==> src/rtl/freq_meter.sv <==
// freq_meter: counts synchronized rising edges of sig_in over back-to-back windows of
// GATE_CYCLES clk_in cycles. Define FREQ_METER_BCD_EN to add the bcd_out/bcd_valid converter.
module freq_meter #(
    parameter int unsigned CLK_HZ      = 1_000_000,
    parameter int unsigned GATE_CYCLES = CLK_HZ,
    parameter int unsigned CNT_W       = 20,
    parameter int unsigned DIGITS      = 6
) (
    input  logic             clk_in,
    input  logic             rst_n,
    input  logic             en,
    input  logic             sig_in,
    output logic [CNT_W-1:0] freq_out,
    output logic             valid,
    output logic             overflow
`ifdef FREQ_METER_BCD_EN
    ,
    output logic [4*DIGITS-1:0] bcd_out,
    output logic                bcd_valid
`endif
);

    localparam int unsigned GW = (GATE_CYCLES > 1) ? $clog2(GATE_CYCLES) : 1;
    localparam logic [GW-1:0] GATE_LAST = GW'(GATE_CYCLES - 1);

    if (GATE_CYCLES < 2 || CNT_W < 1 || DIGITS < 1) begin : g_param_check
        $error("freq_meter: GATE_CYCLES must be >= 2, CNT_W and DIGITS >= 1");
    end

    typedef enum logic {
        IDLE,
        GATE
    } state_t;

    state_t           state;
    state_t           state_nx;
    logic             s1;
    logic             s2;
    logic             s3;
    logic             rise;
    logic [GW-1:0]    gate_cnt;
    logic [CNT_W-1:0] edge_cnt;
    logic [CNT_W-1:0] edge_sum;
    logic             ovf;
    logic             sat_now;
    logic             terminal;
    logic             count_en;
    logic             clear_cnt;
    logic             publish;

    // Two-flop synchronizer plus history flop; runs independently of en.
    always_ff @(posedge clk_in or negedge rst_n) begin
        if (!rst_n) begin
            s1 <= 1'b0;
            s2 <= 1'b0;
            s3 <= 1'b0;
        end else begin
            s1 <= sig_in;
            s2 <= s1;
            s3 <= s2;
        end
    end

    assign rise = s2 & ~s3;

    always_ff @(posedge clk_in or negedge rst_n) begin
        if (!rst_n) begin
            state <= IDLE;
        end else begin
            state <= state_nx;
        end
    end

    always_comb begin
        sat_now   = rise && (edge_cnt == '1);
        edge_sum  = sat_now ? edge_cnt : edge_cnt + CNT_W'(rise);
        terminal  = (state == GATE) && (gate_cnt == GATE_LAST);
        state_nx  = state;
        count_en  = 1'b0;
        clear_cnt = 1'b0;
        publish   = 1'b0;
        case (state)
            IDLE: begin
                clear_cnt = 1'b1;
                if (en) begin
                    state_nx = GATE;
                end
            end
            GATE: begin
                // The terminal cycle publishes even if en falls on that same cycle.
                if (terminal) begin
                    publish   = 1'b1;
                    clear_cnt = 1'b1;
                    if (!en) begin
                        state_nx = IDLE;
                    end
                end else if (!en) begin
                    clear_cnt = 1'b1;
                    state_nx  = IDLE;
                end else begin
                    count_en = 1'b1;
                end
            end
            default: begin
                clear_cnt = 1'b1;
                state_nx  = IDLE;
            end
        endcase
    end

    always_ff @(posedge clk_in or negedge rst_n) begin
        if (!rst_n) begin
            gate_cnt <= '0;
            edge_cnt <= '0;
            ovf      <= 1'b0;
        end else if (clear_cnt) begin
            gate_cnt <= '0;
            edge_cnt <= '0;
            ovf      <= 1'b0;
        end else if (count_en) begin
            gate_cnt <= gate_cnt + GW'(1);
            edge_cnt <= edge_sum;
            ovf      <= ovf | sat_now;
        end
    end

    always_ff @(posedge clk_in or negedge rst_n) begin
        if (!rst_n) begin
            freq_out <= '0;
            valid    <= 1'b0;
            overflow <= 1'b0;
        end else begin
            valid <= publish;
            if (publish) begin
                freq_out <= edge_sum;
                overflow <= ovf | sat_now;
            end
        end
    end

`ifdef FREQ_METER_BCD_EN
    localparam int unsigned BW = 4 * DIGITS;
    localparam int unsigned SW = $clog2(CNT_W + 1);

    logic [CNT_W-1:0] bin_sr;
    logic [BW-1:0]    bcd_sr;
    logic [BW-1:0]    bcd_adj;
    logic [SW-1:0]    shift_cnt;
    logic             done;

    always_comb begin
        bcd_adj = bcd_sr;
        for (int unsigned d = 0; d < DIGITS; d++) begin
            if (bcd_sr[4*d +: 4] >= 4'd5) begin
                bcd_adj[4*d +: 4] = bcd_sr[4*d +: 4] + 4'd3;
            end
        end
    end

    // Loads on the publish edge (same edge that raises valid) so bcd_valid trails valid
    // by CNT_W+1 cycles; digits shifted out of the top are dropped (mod 10^DIGITS).
    always_ff @(posedge clk_in or negedge rst_n) begin
        if (!rst_n) begin
            bin_sr    <= '0;
            bcd_sr    <= '0;
            shift_cnt <= '0;
            done      <= 1'b0;
            bcd_out   <= '0;
            bcd_valid <= 1'b0;
        end else begin
            bcd_valid <= done;
            if (done) begin
                bcd_out <= bcd_sr;
            end
            done <= 1'b0;
            if (publish) begin
                bin_sr    <= edge_sum;
                bcd_sr    <= '0;
                shift_cnt <= SW'(CNT_W);
            end else if (shift_cnt != '0) begin
                {bcd_sr, bin_sr} <= {bcd_adj, bin_sr} << 1;
                shift_cnt        <= shift_cnt - SW'(1);
                done             <= (shift_cnt == SW'(1));
            end
        end
    end
`endif

endmodule

==> config.mk <==
export PLATFORM = asap7
export DESIGN_NAME = freq_meter
export DESIGN_NICKNAME = d
export VERILOG_FILES = /design/src/rtl/freq_meter.sv
export SDC_FILE = /design/constraint.sdc
export NUM_CORES = 1
export LEC_CHECK = 0
export BUFFER_PORTS_ARGS = -buffer_cell BUFx2_ASAP7_75t_R
export CAP_MARGIN = 40
export CORE_MARGIN = 1.2
export CORE_UTILIZATION = 60
export CORNER = BC
export CTS_CLUSTER_SIZE = 14
export DETAILED_ROUTE_END_ITERATION = 10
export PLACE_DENSITY = 0.81
export SETUP_SLACK_MARGIN = 10.0
export SYNTH_ARGS = -nofsm -noshare
export SYNTH_HDL_FRONTEND = slang
export SYNTH_SLANG_ARGS = --single-unit
==> constraint.sdc <==
# times in ps, capacitances in fF
create_clock -name clk_in -period 590 [get_ports clk_in]
set_clock_uncertainty 5 [all_clocks]
set_input_delay 29.5 -clock clk_in [delete_from_list [all_inputs] [get_ports clk_in]]
set_output_delay 29.5 -clock clk_in [all_outputs]
set_load 2 [all_outputs]
* Word level (Yosys, flattened, before mapping)
Cells that the tools add are included.
Operators by class: $add $sub $neg 2, multiply operators 0, div/mod/pow operators 0, order comparisons 0, eq/ne operators 2, shift-type cells 0, mux-type cells 15, bitwise gates (word level) 4, reduce and logical (&&, ||, !) cells 3
Operators by type and width (count):
- two-way mux 20 bit | 5
- == test 20 bit, second input constant | 2
- adder 20 x 1 -> 20 bit | 1
- adder 20 x 1 -> 20 bit, second input constant | 1
- two-way mux 1 bit | 9
- logical AND 1 bit | 2
- NOT 1 bit | 2
- one-hot mux 1 bit (2 select lines) | 1
- nonzero test 2 bit | 1
- AND 1 bit | 1
- bitwise OR 1 bit | 1
Word-level totals: register bits after elaboration 67, latch bits 0, bits in writable memories 0, bits in read-only memories 0, input bits 4, output and inout port bits 22, logic and storage cells 36, memories 0

* Longest topological paths before layout
depth after elaboration 6, gate-level depth with buffers 7, gate-level depth less buffers 6

* Worst setup path after synthesis
OpenSTA, ideal clock, no wires.
kind register to register, start reg gate_cnt[0], end reg gate_cnt[18], setup time 14.6 ps, data arrival time 209.5 ps, data required time 570.4 ps, setup slack 360.9 ps, cell stages (with the launch flop) 6, buffers on the path 0, period minus slack after synthesis 229.1 ps, cells stage by stage DFFASRHQNx1 > OR4x1 > OR3x2 > OR5x1 > XOR2x2 > AND2x2
Between the ends: cells in the longest elaborated chain, start to end 5, elaborated cells between the ends (all ways) 10, classes of those cells add/sub (1); eq/ne (1); mux (6); reduce/logical (2)
RTL lines:
- start: declaration | line 41 | logic [GW-1:0] gate_cnt;
- start signal: assignment | line 121 | gate_cnt <= gate_cnt + GW'(1);
- parallel branches: the longest is 5 deep, another holds adder 20 x 1 -> 20 bit
Parallel ways; which one is timed is not known. The select of a mux whose other input is x is not followed. A chain may end at the register's enable or synchronous reset.

* Final worst setup path
start reg gate_cnt[0], end reg edge_cnt[5]
Between the ends: cells in the longest elaborated chain, start to end 5, elaborated cells between the ends (all ways) 8, classes of those cells eq/ne (1); mux (5); reduce/logical (2)
RTL lines:
- == test 20 bit * | line 77 | terminal = (state == GATE) && (gate_cnt == GATE_LAST);
- logical AND 1 bit * | line 77
- two-way mux 1 bit | line 91 | if (terminal) begin
- one-hot mux 1 bit (2 select lines) or two-way mux 1 bit (tied branches) | line 82 | case (state)
- two-way mux 20 bit or nonzero test 2 bit (tied branches)
- end signal: assignment | line 122 | edge_cnt <= edge_sum;
- end: declaration | line 42 | logic [CNT_W-1:0] edge_cnt;
Every way passes the cells marked *; elsewhere a longest branch is shown, timed or not.

==> summary.md <==
| Metric | Value |
|---|---|
| WP data arrival | `354 ps` |
| Final min period | `327 ps` |
| Mapped Area | `48.4 um2` |
| CTS tree | `done` |
| Post-placement cell area | `54.7 um2` |
| Fraction of layout cells with a size suffix above 1 | `0.278` |
| Synth unique cells | `32` |
| Core area | `77.0 um2` |
| Mapped Cells | `316` |
| Sequential fraction of the synthesis area | `0.525` |
| Kind of critical path | `flop to flop` |
| DRT iter0 DRCs | `117` |
| Post-route ant nets | `0` |
| Worst vdd ir | `1.62 mV` |
| Vias | `3,213` |
| Unrepaired setup endpoints after global routing | `no` |
| Fillcell total | `388` |
| Async SR Flop Fraction | `1.00` |
| Slew @ Worst Pin | `133 ps` |
| Top post-synthesis cells by count | `DFFASRHQNx1, AND2x2, INVx1` |
| Die Wd | `11.4 um` |
| First-pass GRT wire length | `1330 um` |
| Rel. slew slack | `0.584` |
| Area leader, netlist | `DFFASRHQNx1` |
| DP HPWL | `579 um` |
| Crit Path Max Fanout | `25` |
| Post-layout net count | `423` |
| Post-Syn Area per Cell | `0.153 um2` |
| Pwr Total | `232 uW` |
| Skew-Pair Late Insertion Delay | `47 ps` |
| CTS Buffer Depth | `2` |
| Cell Count, Final, Fillers Out | `488` |
| Combinational family with the most area after synthesis | `simple AND/OR/NAND/NOR gates` |
| Die footprint | `130 um2` |
| Status | `completed` |
| Endpoints failing hold | `0` |
| Nature of the critical path startpoint | `flop` |
| Vias per inst | `6.58` |
| Max Cap Violations | `0` |
| Yosys top cell area share | `0.525` |
| Initial core utilization | `0.629` |
| Ys Warns | `1` |
| Leakage | `25.5 nW` |
| IO Port Bufs | `25` |
| CTS clk-pin slew, worst paths | `26 ps` |
| Most numerous cell in the Yosys netlist | `DFFASRHQNx1` |
| Gr ovfl total | `0` |
| Pwr dens | `4070 mW/mm2` |
| CP max stage cell | `INVx1` |
| Required time of the critical path | `617 ps` |
| Placed insts | `463` |
| Setup TNS | `0 ps` |
| XOR/XNOR Fraction of Synth Area | `0.0404` |
| Pre-Repair DR Iteration Count | `4` |
| Resized cells post-CTS | `0` |
| DRT Wirelength | `793 um` |
| Area contributors post-synth | `DFFASRHQNx1, AND2x2, AND3x1` |
| Final GP Congestion | `0.596` |
| WL per Instance | `1.63 um` |
| FMAX | `3.06 GHz` |
| Setup crit end kind | `flop` |
| Synth Flop Type | `DFFASRHQNx1` |
| HP Class | `primary input to flop` |
| Largest net degree at the start of global routing | `42` |
| Total CTS buffers | `9` |
| H-tree depth | `3` |
| Setup WS post-layout | `263 ps` |
| Root buffer cell | `BUFx2` |
| Fin. max-slew vios | `0` |
| Chip Height | `11.4 um` |
| Finished Cell Area | `57.1 um2` |
| Worst r2r path cells | `6` |
| FF+latch count, synth | `67` |
| Ant diodes | `0` |
| Total GRT Usage | `0.0801` |
| Post-CTS Setup Bufs | `0` |
| FP Rows | `32` |
| Vias in the first global route | `2,908` |
| Crit-path max cell delay | `81 ps` |
| Hold Path Stages | `4` |
| Post-synthesis adder-cell area fraction | `0` |
| Critical path cell sequence | `OR5x1 > NOR2x1 > NAND3x1 > INVx1 > OR3x1 > AOI211x1` |
| Num ports | `26` |
| Period utilization | `0.554` |
| Simple-gate share of the synthesized area | `0.288` |
| Compound-cell area share of the yosys netlist | `0.0958` |
| Sink Count | `67` |
| P&R area growth vs syn | `17.9%` |
| Pre-CTS setup slack | `266 ps` |
| Drc violations | `0` |
| Setup violators final | `0` |
[worst max-delay path: cells and delay by family (launching register included)]
| kind | cells | cell delay (ps) |
|---|---|---|
| flops | 1 | 59 |
| buf+inv | 1 | 81 |
| simple gates | 4 | 152 |
| compound gates | 1 | 13 |
[placed cells by master, fill, tap and decap left out, drive strengths merged, types with 5 or more instances in the layout]
cell type	netlist	layout
DFFASRHQN	67	67
TIEHI	1	67
BUF	10	48
INV	37	41
AND2	38	38
AND3	22	22
AO21	20	20
OR3	19	19
NAND2	18	18
NOR2	12	12
OR4	11	11
OR5	7	7
OR2	7	7
XOR2	7	7
AOI21	7	7
AND5	6	6
XNOR2	5	5
[per-stage QoR]
| stage | hold WS, ps | utilization |
|---|---|---|
| global placement | 25.6 | 0.703 |
| floorplan | 7.60 | - |
| detailed placement | 25.6 | 0.711 |
| CTS | 0.158 | 0.740 |
| global route | 8.33 | 0.741 |
| finish | 10.7 | 0.741 |
[per-layer routing]
metal  wire [um]  GRT usage  up-vias
M1             -          -     1200
M2           310      0.189     1785
M3           380      0.156      204
M4            81     0.0241       22
M5            20     0.0253        2
M6             0          0        0
M7             0          0        -
[state kept, by name, summed over array words and instances (netlist names)]
register	cells
edge_cnt	20
freq_out	20
gate_cnt	20
overflow	1
ovf	1
s1	1
s2	1
s3	1
state	1
valid	1
[logic make-up (layout without fill, tap and decap cells)]
group | after synthesis | count (layout)
AO/OA/AOI/OAI | 41 | 41
XOR/XNOR | 12 | 12
buffers and inverters | 47 | 89
flip-flops | 67 | 67
other | 1 | 67
AND/OR/NAND/NOR | 148 | 148
[repair_timing]
action	in CTS	in global routing
setup endpoints to repair	0	0
hold buffers	8	1
hold endpoints to repair	29	1
[report_power, final]
group          switching, mW  internal [mW]
Clock                 0.0656         0.0557
Combinational         0.0108        0.00420
Sequential           0.00105         0.0952
Total                 0.0774          0.155
[worst paths after layout]
kind                                       start                        to  slack, ps
min in group asynchronous                  rst_n     gate_cnt[0]$_DFF_PN0_         11
setup / recovery           gate_cnt[0]$_DFF_PN0_     edge_cnt[5]$_DFF_PN0_        263
hold reg to reg                     s1$_DFF_PN0_              s2$_DFF_PN0_         25
hold / removal                            sig_in              s1$_DFF_PN0_         11
setup reg to reg           gate_cnt[0]$_DFF_PN0_     edge_cnt[5]$_DFF_PN0_        263
max in group asynchronous                  rst_n  freq_out[19]$_DFFE_PN0P_        507
[cell type report]
cell class              count  area (um2)  share of cell area
flip-flops and latches     67        25.4               0.445
clock buffers              12        1.30              0.0227
multi-input cells         201        20.5               0.360
tie cells                  67        2.93              0.0514
inverters                  37        1.62              0.0284
well taps                  64        1.87              0.0327
clock inverters             4       0.365             0.00639
repair buffers             36        3.06              0.0537
(Power assumes the default switching activity.)
